<file path="config.mk">
export PLATFORM = ihp-sg13g2
export DESIGN_NAME = fluid_dispense_ctrl
export DESIGN_NICKNAME = d
export VERILOG_FILES = /design/src/rtl/fluid_dispense_ctrl.sv
export SDC_FILE = /design/constraint.sdc
export NUM_CORES = 1
export LEC_CHECK = 0
export BUFFER_PORTS_ARGS = -buffer_cell sg13g2_buf_2
export CORE_ASPECT_RATIO = 2
export CORE_MARGIN = 22
export CORE_UTILIZATION = 30
export DETAILED_ROUTE_END_ITERATION = 10
export HOLD_SLACK_MARGIN = 0.02
export PLACE_DENSITY = 0.45
export SLEW_MARGIN = 15
export SYNTH_ARGS = -nofsm -noshare
export SYNTH_HDL_FRONTEND = slang
export SYNTH_SLANG_ARGS = --single-unit
</file>
<file path="constraint.sdc">
create_clock -name clk -period 9.45 [get_ports clk]
set_input_delay 0.945 -clock clk [delete_from_list [all_inputs] [get_ports clk]]
set_output_delay 0.945 -clock clk [all_outputs]
set_load 0.02 [all_outputs]
</file>
<file path="src/rtl/fluid_dispense_ctrl.sv">
// Sequential multi-channel fluid dispenser: visit tracking, per-channel stock, loyalty pricing.
// Optional macro DISPENSE_ABORT_EN: abort during DISPENSE closes the valve and bills dispensed litres only.
module fluid_dispense_ctrl #(
    parameter int NUM_FLUIDS = 4,
    parameter int NUM_USERS  = 16,
    parameter int VOL_W      = 8,
    parameter int PRICE_W    = 16,
    parameter int STOCK_W    = 16,
    parameter int STOCK_INIT = 100,
    parameter int LOW_THRESH = 10,
    parameter logic [NUM_FLUIDS*PRICE_W-1:0] PRICE_TABLE = {16'd80, 16'd50, 16'd30, 16'd10},
    localparam int UW = (NUM_USERS > 1) ? $clog2(NUM_USERS) : 1
) (
    input  logic                  clk,
    input  logic                  reset,
    input  logic                  req_valid,
    output logic                  req_ready,
    input  logic [UW-1:0]         req_user,
    input  logic [2:0]            req_fluid,
    input  logic [VOL_W-1:0]      req_vol,
    input  logic                  restock_valid,
    input  logic [2:0]            restock_fluid,
    input  logic [STOCK_W-1:0]    restock_amt,
    input  logic                  abort,
    output logic [NUM_FLUIDS-1:0] valve_open,
    output logic                  resp_valid,
    input  logic                  resp_ready,
    output logic [1:0]            resp_status,
    output logic [7:0]            resp_visits,
    output logic [7:0]            resp_disc,
    output logic [PRICE_W-1:0]    resp_orig,
    output logic [PRICE_W-1:0]    resp_final,
    output logic [STOCK_W-1:0]    resp_remaining,
    output logic [NUM_FLUIDS-1:0] low_stock
);
    typedef enum logic [2:0] {S_IDLE, S_LOOKUP, S_PRICE, S_DISP, S_DONE} state_t;

    localparam logic [PRICE_W+7:0] L_HUNDRED = (PRICE_W+8)'(100);

    state_t                r_state;
    logic [UW-1:0]         r_user;
    logic [2:0]            r_fluid;
    logic [VOL_W-1:0]      r_vol, r_cnt;
    logic [NUM_FLUIDS-1:0] r_valve;
    logic                  r_resp_valid;
    logic [1:0]            r_status;
    logic [7:0]            r_resp_visits, r_disc;
    logic [PRICE_W-1:0]    r_orig, r_final;
    logic [STOCK_W-1:0]    r_rem;
    logic [7:0]            r_visits [NUM_USERS];
    logic [STOCK_W-1:0]    r_stock  [NUM_FLUIDS];

    logic                  w_abort, w_disp, w_fluid_ok, w_reject;
    logic [STOCK_W-1:0]    w_stock_nxt [NUM_FLUIDS];
    logic [STOCK_W-1:0]    w_sel_stock, w_sel_nxt;
    logic [PRICE_W-1:0]    w_sel_price, w_orig_full;
    logic [7:0]            w_visit_inc, w_disc;

    function automatic logic [PRICE_W-1:0] f_price(input logic [VOL_W-1:0] vol,
                                                   input logic [PRICE_W-1:0] rate);
        logic [VOL_W+PRICE_W-1:0] prod;
        prod = {{PRICE_W{1'b0}}, vol} * {{VOL_W{1'b0}}, rate};
        return (|prod[VOL_W+PRICE_W-1:PRICE_W]) ? '1 : prod[PRICE_W-1:0];
    endfunction

    function automatic logic [PRICE_W-1:0] f_final(input logic [PRICE_W-1:0] orig,
                                                   input logic [7:0] disc);
        logic [PRICE_W+7:0] cut;
        cut = ({8'd0, orig} * {{PRICE_W{1'b0}}, disc}) / L_HUNDRED;
        return orig - cut[PRICE_W-1:0];
    endfunction

`ifdef DISPENSE_ABORT_EN
    assign w_abort = abort && (r_state == S_DISP);
`else
    logic w_unused_abort;
    assign w_unused_abort = abort;
    assign w_abort        = 1'b0;
`endif

    assign w_disp      = (r_state == S_DISP) && !w_abort;
    assign w_fluid_ok  = int'(r_fluid) < NUM_FLUIDS;
    assign w_reject    = !w_fluid_ok || (r_vol == '0) || (STOCK_W'(r_vol) > w_sel_stock);
    assign w_visit_inc = (r_visits[r_user] == 8'hFF) ? 8'hFF : r_visits[r_user] + 8'd1;
    assign w_disc      = (w_visit_inc < 8'd3) ? 8'd0 : (w_visit_inc == 8'd3) ? 8'd10 : 8'd20;
    assign w_orig_full = f_price(r_vol, w_sel_price);

    // Restock adds and dispense removes in the same cycle; result saturates at full scale.
    always_comb begin
        for (int i = 0; i < NUM_FLUIDS; i++) begin
            logic [STOCK_W:0] w_sum;
            w_sum = {1'b0, r_stock[i]};
            if (restock_valid && restock_fluid == 3'(i))
                w_sum = w_sum + {1'b0, restock_amt};
            if (w_disp && r_fluid == 3'(i))
                w_sum = w_sum - (STOCK_W+1)'(1);
            w_stock_nxt[i] = w_sum[STOCK_W] ? '1 : w_sum[STOCK_W-1:0];
        end
    end

    always_comb begin
        w_sel_stock = '0;
        w_sel_nxt   = '0;
        w_sel_price = '0;
        for (int i = 0; i < NUM_FLUIDS; i++) begin
            if (r_fluid == 3'(i)) begin
                w_sel_stock = r_stock[i];
                w_sel_nxt   = w_stock_nxt[i];
                w_sel_price = PRICE_TABLE[i*PRICE_W +: PRICE_W];
            end
        end
    end

    always_comb begin
        for (int i = 0; i < NUM_FLUIDS; i++)
            low_stock[i] = r_stock[i] < STOCK_W'(LOW_THRESH);
    end

    always_ff @(posedge clk or posedge reset) begin
        if (reset) begin
            r_state       <= S_IDLE;
            r_user        <= '0;
            r_fluid       <= '0;
            r_vol         <= '0;
            r_cnt         <= '0;
            r_valve       <= '0;
            r_resp_valid  <= 1'b0;
            r_status      <= '0;
            r_resp_visits <= '0;
            r_disc        <= '0;
            r_orig        <= '0;
            r_final       <= '0;
            r_rem         <= '0;
            for (int i = 0; i < NUM_USERS; i++)  r_visits[i] <= '0;
            for (int i = 0; i < NUM_FLUIDS; i++) r_stock[i]  <= STOCK_W'(STOCK_INIT);
        end else begin
            for (int i = 0; i < NUM_FLUIDS; i++) r_stock[i] <= w_stock_nxt[i];
            case (r_state)
                S_IDLE: if (req_valid) begin
                    r_user  <= req_user;
                    r_fluid <= req_fluid;
                    r_vol   <= req_vol;
                    r_state <= S_LOOKUP;
                end
                S_LOOKUP: if (w_reject) begin
                    r_status      <= (!w_fluid_ok || r_vol == '0) ? 2'd2 : 2'd1;
                    r_resp_visits <= r_visits[r_user];
                    r_disc        <= '0;
                    r_orig        <= '0;
                    r_final       <= '0;
                    r_rem         <= w_sel_stock;
                    r_resp_valid  <= 1'b1;
                    r_state       <= S_DONE;
                end else begin
                    r_state <= S_PRICE;
                end
                S_PRICE: begin
                    r_visits[r_user] <= w_visit_inc;
                    r_resp_visits    <= w_visit_inc;
                    r_disc           <= w_disc;
                    r_orig           <= w_orig_full;
                    r_final          <= f_final(w_orig_full, w_disc);
                    r_cnt            <= r_vol;
                    r_valve          <= NUM_FLUIDS'(1) << r_fluid;
                    r_state          <= S_DISP;
                end
                S_DISP:
`ifdef DISPENSE_ABORT_EN
                if (w_abort) begin
                    // r_cnt still holds the litres not yet poured
                    r_orig       <= f_price(r_vol - r_cnt, w_sel_price);
                    r_final      <= f_final(f_price(r_vol - r_cnt, w_sel_price), r_disc);
                    r_status     <= 2'd3;
                    r_rem        <= w_sel_nxt;
                    r_valve      <= '0;
                    r_resp_valid <= 1'b1;
                    r_state      <= S_DONE;
                end else
`endif
                begin
                    r_cnt <= r_cnt - VOL_W'(1);
                    if (r_cnt == VOL_W'(1)) begin
                        r_status     <= 2'd0;
                        r_rem        <= w_sel_nxt;
                        r_valve      <= '0;
                        r_resp_valid <= 1'b1;
                        r_state      <= S_DONE;
                    end
                end
                S_DONE: if (resp_ready) begin
                    r_resp_valid <= 1'b0;
                    r_state      <= S_IDLE;
                end
                default: r_state <= S_IDLE;
            endcase
        end
    end

    assign req_ready      = (r_state == S_IDLE);
    assign valve_open     = r_valve & ~{NUM_FLUIDS{w_abort}};
    assign resp_valid     = r_resp_valid;
    assign resp_status    = r_status;
    assign resp_visits    = r_resp_visits;
    assign resp_disc      = r_disc;
    assign resp_orig      = r_orig;
    assign resp_final     = r_final;
    assign resp_remaining = r_rem;
endmodule

</file>
==> results of run 1 <==
==> how the worst min path moves through the flow <==
| stage | start | endpoint |
|---|---|---|
| floorplan | r_visits[112] | r_visits[112] |
| global placement | r_visits[104] | r_visits[104] |
| detailed placement | resp_final[8] | resp_final[8] |
| CTS | resp_final[8] | resp_final[8] |
| global route | resp_final[8] | resp_final[8] |
| finish | resp_final[6] | resp_final[6] |
==> registers in the layout, summed over array words and instances, names as in the netlist, 3 cells and up <==
register and cells:
r_visits 128, r_fluid 3, resp_visits 8, r_stock 64
r_cnt 8, resp_final 15, r_vol 8, r_valve 4
r_state 3, r_user 4, resp_remaining 16, resp_orig 14
==> synth_stat cells, types with 6 or more instances <==
cell type  count
buf_1        311
nand2_1      310
nor2_1       294
dfrbpq_1     280
o21ai_1      271
a21oi_1      204
xnor2_1      184
mux2_1       168
nand3_1      136
a22oi_1      116
nand2b_1     107
and2_1        86
buf_2         84
inv_1         84
a21o_1        82
xor2_1        70
a221oi_1      67
nor3_1        65
or2_1         43
mux4_1        42
nor2b_1       37
nand4_1       34
and3_1        33
nor4_1        31
buf_4         28
and4_1        25
or3_1         22
buf_8         21
nand3b_1      15
a21oi_2       10
nor3_2         8
nor2_2         7
or4_1          6
==> worst max-delay path: cells and delay by family (launching register included) <==
kind	cells	cell delay, ns
AO/OA/AOI/OAI	26	3.47
AND/OR/NAND/NOR	16	2.37
buffers and inverters	13	1.72
XOR/XNOR	5	0.78
flip-flops	1	0.26
multiplexers	1	0.16
==> layer usage <==
metal | wire length (um) | GRT usage (%) | up-vias
Metal5 | 1 | 0 | -
Metal4 | 10130 | 0.5903 | 2
Metal3 | 42200 | 9.967 | 964
Metal2 | 76410 | 25.63 | 11755
Metal1 | - | - | 11970
==> layout make-up <==
type	instances	area, um^2
timing repair buffer	579	4610
tie	7	50.80
inverter	87	479.0
clock buffer	49	2223
multi-input combinational	2494	27400
fill	10300	102300
sequential	280	13720
==> cell usage in the layout, fill, tap and decap left out, drive strengths merged, types with 15 or more instances in the layout <==
| cell type | n |
|---|---|
| a21o | 85 |
| a21oi | 214 |
| a221oi | 67 |
| a22oi | 116 |
| and2 | 86 |
| and3 | 36 |
| and4 | 25 |
| buf | 628 |
| dfrbpq | 280 |
| inv | 87 |
| mux2 | 169 |
| mux4 | 42 |
| nand2 | 315 |
| nand2b | 109 |
| nand3 | 136 |
| nand3b | 15 |
| nand4 | 34 |
| nor2 | 301 |
| nor2b | 39 |
| nor3 | 73 |
| nor4 | 36 |
| o21ai | 271 |
| or2 | 43 |
| or3 | 22 |
| xnor2 | 184 |
| xor2 | 70 |
==> metrics by stage <==
step	TNS [ns]	util, %	worst slack, ns	cell area (um^2)	hold WS, ns
after CTS	0	31.56	0.1987	47570	0.2825
after global routing	-0.07003	32.16	-0.04786	48480	0.2926
final	0	32.16	0.5705	48480	0.2792
after global placement	0	30.08	0.2504	45350	0.2739
after floorplan	0	-	1.734	45540	0.2622
after detailed placement	0	30.08	0.2243	45350	0.2750
==> repair_timing <==
item / CTS / global route
endpoints found under the setup margin: 0 / 9
resized for setup: 0 / 38
setup buffers: 0 / 98
endpoints found under the hold margin: 0 / 0
==> logic make-up (layout without fill, tap and decap cells) <==
logic type,count (synthesis),count (layout),synth area share [%]
DFF,280,280,30.15
AOI/OAI and AO/OA,753,753,17.08
xor gates and xnor gates,254,254,8.105
buffers and inverters,532,715,9.772
other,1,7,0.01595
and+or+nand+nor,1276,1276,24.61
muxes,211,211,10.26
==> summary.md, run 1 <==
| Metric | Value |
|---|---|
| FMAX | `112.6 MHz` |
| Crit path kind | `flip-flop to flip-flop` |
| Vias per inst | `7.063` |
| Critical R2R Capture | `resp_final[11]` |
| DR iter-0 viols | `2,093` |
| Post-DP HPWL | `106,800 um` |
| End of the critical path | `resp_final[11]` |
| Routed via count | `24,691` |
| First-pass GRT wire length | `182,800 um` |
| Critical R2R Launch | `r_fluid[0]` |
| Worst R2R Path Depth | `61` |
| # diodes | `0` |
| Hold path cells | `2` |
| Core area | `150,700 um^2` |
| Pin slew with the least headroom to its limit | `0.7376 ns` |
| Status | `finished clean` |
| Max-fanout violation count | `0` |
| CP arrival | `9.04 ns` |
| Main synth FF type | `dfrbpq_1` |
| Synth area leaders | `dfrbpq_1, mux2_1, xnor2_1` |
| Synth Area per Inst | `13.76 um^2` |
| Initial antenna violation count | `1` |
| Fin Clk Skew | `0.01588 ns` |
| Dpl cells | `3,349` |
| Sink Count | `280` |
| Rel. slew slack | `70.58%` |
| Synthesized flop and latch total | `280` |
| Largest net degree at the start of global routing | `9` |
| ANT nets after route | `0` |
| Non-Filler Instances | `3,496` |
| Tot GR Track Use | `8.618%` |
| CP Capture Type | `flip-flop` |
| Synth top area share | `30.15%` |
| Mapped Area | `45,490 um^2` |
| CP Launch Type | `flip-flop` |
| CP max FO | `8` |
| Nets | `3,533` |
| Share of cells above drive strength 1 | `8.581%` |
| CTS Buffer Depth | `3` |
| DRC | `0` |
| Setup crit start | `r_fluid[0]` |
| Synth-to-layout area growth | `6.569%` |
| Final hold violations | `0` |
| Tapcell count | `0` |
| Post-synthesis sequential area ratio | `30.15%` |
| Clock Pin Slew Worst Setup and Hold Paths | `0.03 ns` |
| Slowest stage cell, crit path | `dfrbpq_1` |
| Starting density of the core | `30.18%` |
| Buffers on Ports | `107` |
| Drt wl/cell | `36.83 um` |
| Vias in the first global route | `22,603` |
| Fin. max-slew vios | `0` |
| Period utilization | `93.96%` |
| Setup violations, final | `0` |
| Final wirelength | `128,700 um` |
| Die Y | `594.7 um` |
| Syn Inst Count | `3,307` |
| Routability Congestion | `0.5169` |
| Die X | `319.4 um` |
| Total grt overflow | `0` |
| H-tree lvl count | `3` |
| # rows | `145` |
| Post-CTS Hold Fix Bufs | `0` |
| Slowest stage delay, CP | `0.26 ns` |
| Drt pass-1 iters | `5` |
| Hold WC Path Type | `flip-flop to flip-flop` |
| Total CTS buffers | `44` |
| Clock latency on the worst-skew pair | `0.30 ns` |
| Worst R2R Setup Slack | `0.57 ns` |
| Yosys cell types | `43` |
| Min cycle time layout | `8.879 ns` |
| DIE AREA | `189,900 um^2` |
| Clock root cell | `buf_16` |
| Boundary pin count | `116` |
| Biggest area consumer among synthesized cells | `dfrbpq_1` |
| CTS tree | `built` |
| Critical Path RT | `9.61 ns` |
| YS warnings | `1` |
| Max-cap violation count | `0` |
Power of run 1 is not shown: default switching activity piles up to over one toggle a cycle in this logic, so the estimate is an artifact.
==> run 2: changes to the inputs <==
Settings changed: ABC_AREA set to 1, PLACE_DENSITY 0.45 to 0.46.
==> run 2 against run 1 <==
Clock skew rose by 0.0011 ns. Critical path depth rose by 26. Sequential cell count did not move. Die area fell by 12%. Synthesized cell count fell by 2.5%. Count of clock-buffer cells in the layout did not move. Core utilization rose by 0.76 points. Final cell count fell by 0.40%. Hold slack improved by 0.0066 ns. Critical path type unchanged. Highest routed layer unchanged.
==> summary.md, run 2 <==
| Metric | Value |
|---|---|
| Sink Count | `280` |
| Synth-to-layout area growth | `9.243%` |
| Setup violations, final | `0` |
| Tapcell count | `0` |
| DRC | `0` |
| Critical R2R Launch | `r_user[0]` |
| Top Metal Used | `Metal5` |
| Max-cap violation count | `0` |
| Worst R2R Path Depth | `87` |
| Min cycle time layout | `8.461 ns` |
| CTS tree | `built` |
| Critical Path RT | `9.62 ns` |
| CP Capture Type | `flip-flop` |
| Hold WC Path Type | `flip-flop to flip-flop` |
| Post-placement setup slack | `0.2963 ns` |
| Max reg flops | `128` |
| Synth top area share | `34.87%` |
| Fin Clk Skew | `0.01700 ns` |
| Total grt overflow | `0` |
| DIE AREA | `166,900 um^2` |
| Status | `finished clean` |
| Largest net degree at the start of global routing | `9` |
| Routability Congestion | `0.5022` |
| Die Y | `556.1 um` |
| Mapped Area | `39,340 um^2` |
| Yosys cell types | `39` |
| # fillers | `8,993` |
| Fin. max-slew vios | `0` |
| Biggest register | `r_visits` |
| Post-CTS Hold Fix Bufs | `0` |
| CP arrival | `8.63 ns` |
| Most frequent cell after synthesis | `nand2_1` |
| Syn Inst Count | `3,225` |
| Final hold violations | `0` |
| Boundary pin count | `116` |
| Synthesized flop and latch total | `280` |
| Critical R2R Capture | `resp_final[13]` |
| Worst R2R Setup Slack | `0.99 ns` |
| Final wirelength | `105,200 um` |
| Hold EP | `resp_orig[9]` |
| Main synth FF type | `dfrbpq_1` |
| Slowest stage cell, crit path | `dfrbpq_1` |
| Clock root cell | `buf_16` |
| Drt pass-1 iters | `5` |
| DR iter-0 viols | `1,331` |
| Routed via count | `21,496` |
| Biggest area consumer among synthesized cells | `dfrbpq_1` |
| H-tree lvl count | `3` |
| # rows | `135` |
| Post-placement cell area | `40,120 um^2` |
| Clock latency on the worst-skew pair | `0.29 ns` |
| Slowest stage delay, CP | `0.22 ns` |
| WL Metal3 | `36,590 um` |
| Post-synthesis sequential area ratio | `34.87%` |
| Vias per inst | `6.173` |
| Crit path kind | `flip-flop to flip-flop` |
| Post-DP HPWL | `87,670 um` |
| Die X | `300.0 um` |
| Total CTS buffers | `44` |
| Period utilization | `89.54%` |
| Initial antenna violation count | `0` |
| Wire length on Metal4 | `6280 um` |
| Clock Pin Slew Worst Setup and Hold Paths | `0.03 ns` |
| Core area | `130,600 um^2` |
| Setup TNS | `0 ns` |
| First-pass GRT wire length | `154,000 um` |
| Share of cells above drive strength 1 | `10.60%` |
| CTS Buffer Depth | `3` |
| CP max FO | `8` |
| Most frequent cells in the layout | `nand2_1, inv_1, nor2_1, dfrbpq_1, buf_1` |
| Hold slack | `0.2858 ns` |
| HP Start | `resp_orig[9]` |
| DRT Metal2 WL | `62,280 um` |
| Synth area leaders | `dfrbpq_1, nand2_1, nor2_1` |
| ANT nets after route | `0` |
| Most common cell after layout, fill and taps aside | `nand2_1` |
| Hold path cells | `2` |
| Rel. slew slack | `68.17%` |
| Drt wl/cell | `30.20 um` |
| Setup WS post-layout | `0.9888 ns` |
| Vias in the first global route | `20,497` |
| Tot GR Track Use | `8.173%` |
| Synth top cells by count | `nand2_1, inv_1, nor2_1, dfrbpq_1, nand3_1` |
| Most used cell along the critical path | `nand2_2` |
| Post-route cell area | `42,970 um^2` |
| Pin slew with the least headroom to its limit | `0.7980 ns` |
| Buffers on Ports | `107` |
| Starting density of the core | `30.13%` |
| Max-fanout violation count | `0` |
| # diodes | `0` |
| Nets | `3,519` |
| CP Launch Type | `flip-flop` |
| YS warnings | `1` |
| Synth Area per Inst | `12.20 um^2` |
| FMAX | `118.2 MHz` |
-- run 2: final cells by class --
class / count / area, um^2 / share of cell area, %
clock buffer: 49 / 2223 / 5.172
inverter: 390 / 2201 / 5.122
multi-input combinational: 2362 / 21590 / 50.23
sequential: 280 / 13720 / 31.93
tie: 7 / 50.80 / 0.1182
timing repair buffer: 394 / 3192 / 7.427
-- run 2: layer usage --
metal | up-vias | GRT usage, %
Metal1 | 11091 | -
Metal2 | 9785 | 23.43
Metal3 | 613 | 10.28
Metal4 | 7 | 0.3375
Metal5 | - | 0
-- run 2: critical path, delay by kind of cell (launching register included) --
family                 cells  cell delay [ns]
AND/OR/NAND/NOR           64             5.66
AO/OA/AOI/OAI              8             0.76
flip-flops                 1             0.22
XOR/XNOR                   3             0.45
buffers and inverters     12             1.19
-- run 2: kinds of logic after synthesis --
group,count (synthesis),synth area share (%)
flip-flops,280,34.87
multiplexers,54,2.491
other,1,0.01845
buffers and inverters,582,10.46
AO/OA/AOI/OAI,522,12.92
XOR/XNOR,135,4.982
AND/OR/NAND/NOR,1651,34.25
-- run 2: timing repair --
item,in CTS,in global routing
hold endpoints to repair,0,0
resized for setup,0,29
setup buffers,0,57
setup endpoints to repair,0,12
-- run 2: per-stage QoR --
step	utilization [%]	cells
floorplan	-	3231
global placement	30.73	3376
detailed placement	30.73	3376
CTS	32.44	3425
global route	32.92	3482
finish	32.92	3482
-- run 2: worst max path at each step --
stage,startpoint,end,slack (ns),cells past startpoint
after global routing,r_user[0],resp_final[11],-0.006,90
after floorplan,r_fluid[1],resp_final[13],2.11,91
after CTS,r_user[0],resp_final[13],0.28,83
after global placement,r_user[0],resp_final[11],0.38,85
final,r_user[0],resp_final[13],0.99,87
after detailed placement,r_user[0],resp_final[13],0.30,83
Power of run 2 is left out for the same reason.
==> run 3: changes to the inputs <==
--- a/config.mk
+++ b/config.mk
@@ -10,8 +10,8 @@
 export CORE_ASPECT_RATIO = 2
 export CORE_MARGIN = 22
-export CORE_UTILIZATION = 30
+export CORE_UTILIZATION = 35
 export DETAILED_ROUTE_END_ITERATION = 10
 export HOLD_SLACK_MARGIN = 0.02
-export PLACE_DENSITY = 0.46
+export PLACE_DENSITY = 0.52
 export SLEW_MARGIN = 15
 export SYNTH_ARGS = -nofsm -noshare
==> constraint.sdc (replaced) <==
create_clock -name clk -period 9.45 [get_ports clk]
set_input_delay 1.89 -clock clk [delete_from_list [all_inputs] [get_ports clk]]
set_output_delay 1.89 -clock clk [all_outputs]
set_load 0.05 [all_outputs]
==> run 3 against run 2 <==
Final area is essentially flat. Worst setup slack got worse by 0.19 ns. Register-to-register slack got worse by 0.19 ns. Via count rose by 0.85%. Core utilization grew 5.5 points. Final cell count is 0.17% lower. Count of clock-buffer cells in the layout unchanged. Routed wire length is 3.2% lower. Global-route usage rose by 0.82 points. First-iteration DRC count grew 10%. Die area is 13% lower. Largest cell class unchanged.
==> summary.md, run 3 (same netlist as run 2, synthesis figures left out) <==
| Metric | Value |
|---|---|
| Period utilization | `91.57%` |
| Dpl cells | `3,341` |
| First-pass GRT wire length | `149,200 um` |
| CP Launch Type | `flip-flop` |
| Initial antenna violation count | `0` |
| Clock root cell | `buf_16` |
| CTS Buffer Depth | `3` |
| Final hold violations | `0` |
| Critical Path RT | `9.61 ns` |
| Buffers on Ports | `107` |
| Routed via count | `21,678` |
| Most common cell after layout, fill and taps aside | `nand2_1` |
| Drt pass-1 iters | `5` |
| Pin slew with the least headroom to its limit | `0.7970 ns` |
| # rows | `125` |
| ANT nets after route | `0` |
| Final wirelength | `101,800 um` |
| Die Y | `518.1 um` |
| Hold WC Path Type | `flip-flop to flip-flop` |
| Core area | `111,800 um^2` |
| Fin Clk Skew | `0.01508 ns` |
| Max-cap violation count | `0` |
| Nets | `3,513` |
| Clock Pin Slew Worst Setup and Hold Paths | `0.03 ns` |
| Hold slack | `0.2890 ns` |
| Boundary pin count | `116` |
| Starting density of the core | `35.18%` |
| # diodes | `0` |
| Drt wl/cell | `29.28 um` |
| Buffer and inverter count on the worst path | `29` |
| Die X | `281.1 um` |
| WL Metal3 | `34,780 um` |
| # fillers | `7,434` |
| CTS tree | `built` |
| Setup violations, final | `0` |
| Vias in the first global route | `20,223` |
| Rel. slew slack | `68.21%` |
| Slowest stage delay, CP | `0.22 ns` |
| Slowest stage cell, crit path | `dfrbpq_1` |
| Top Metal Used | `Metal4` |
| Post-route cell area | `42,940 um^2` |
| DRT Metal2 WL | `59,160 um` |
| Post-DP HPWL | `83,700 um` |
| Non-Filler Instances | `3,476` |
| Most used cell along the critical path | `buf_1` |
| Vias per inst | `6.236` |
| CP top delay family | `simple AND/OR/NAND/NOR gates` |
| Tot GR Track Use | `8.993%` |
| Tapcell count | `0` |
| Crit path kind | `flip-flop to flip-flop` |
| Most frequent cells in the layout | `nand2_1, inv_1, nor2_1, dfrbpq_1, nand3_1` |
| DR iter-0 viols | `1,465` |
| Post-CTS Hold Fix Bufs | `0` |
| Max-fanout violation count | `0` |
| Min cycle time layout | `8.653 ns` |
| CP Capture Type | `flip-flop` |
| Max reg flops | `128` |
| Post-placement cell area | `39,880 um^2` |
| Total CTS buffers | `44` |
| Routability Congestion | `0.5155` |
| Largest net degree at the start of global routing | `9` |
| H-tree lvl count | `3` |
| DIE AREA | `145,600 um^2` |
| Wire length on Metal4 | `7858 um` |
| CP max FO | `8` |
| FMAX | `115.6 MHz` |
| Share of cells above drive strength 1 | `10.67%` |
| CP arrival | `8.81 ns` |
| Clock latency on the worst-skew pair | `0.29 ns` |
| DRC | `0` |
| Total grt overflow | `0` |
| Synth-to-layout area growth | `9.156%` |
| Biggest register | `r_visits` |
| Fin. max-slew vios | `0` |
| Status | `finished clean` |
| Sink Count | `280` |
run 3: changes by cell type in the layout (fill, tap and decap cells not counted), sizes merged:
cell / delta
buf: -6
run 3: worst paths after layout:
check,from,to,slack [ns],cells past startpoint
min in group asynchronous,reset,r_stock[18],2.00,2
worst min-delay path,resp_orig[10],resp_orig[10],0.29,2
worst max-delay path,r_user[0],resp_final[12],0.80,92
max in group asynchronous,reset,r_visits[1],5.52,10
worst max register to register,r_user[0],resp_final[12],0.80,92
worst min register to register,resp_orig[10],resp_orig[10],0.29,2
run 3: area by class of cell:
| type | count | area, um^2 | share of cell area [%] |
|---|---|---|---|
| Multi-Input combinational cell | 2362 | 21570 | 50.23 |
| Tie cell | 7 | 50.80 | 0.1183 |
| Timing Repair Buffer | 388 | 3172 | 7.386 |
| Inverter | 390 | 2205 | 5.134 |
| Sequential cell | 280 | 13720 | 31.96 |
| Clock buffer | 49 | 2223 | 5.176 |
run 3: worst register-to-register path: cells and delay by family, from the launching register on:
family / cells / stage delay (ns)
flops: 1 / 0.22
compound gates: 4 / 0.47
simple gates: 55 / 4.82
xor+xnor: 4 / 0.61
buf+inv: 29 / 2.40
run 3: metal layers:
metal	vias to the layer above	track usage, %
Metal1	11076	-
Metal2	9857	26.05
Metal3	745	10.99
Metal4	0	0.7601
Metal5	-	0
run 3: metrics by stage:
step / util [%] / TNS [ns] / setup slack [ns]
2_1_floorplan: - / 0 / 2.105
3_3_place_gp: 35.67 / 0 / 0.4743
3_5_place_dp: 35.67 / 0 / 0.4429
4_1_cts: 37.66 / 0 / 0.4194
5_1_grt: 38.40 / -0.09750 / -0.05023
6_report: 38.40 / 0 / 0.7966
run 3: timing repair:
action / in CTS / in global routing
endpoints found under the setup margin: 0 / 12
setup buffers: 0 / 86
resized for setup: 0 / 40
Power of run 3 is left out for the same reason.
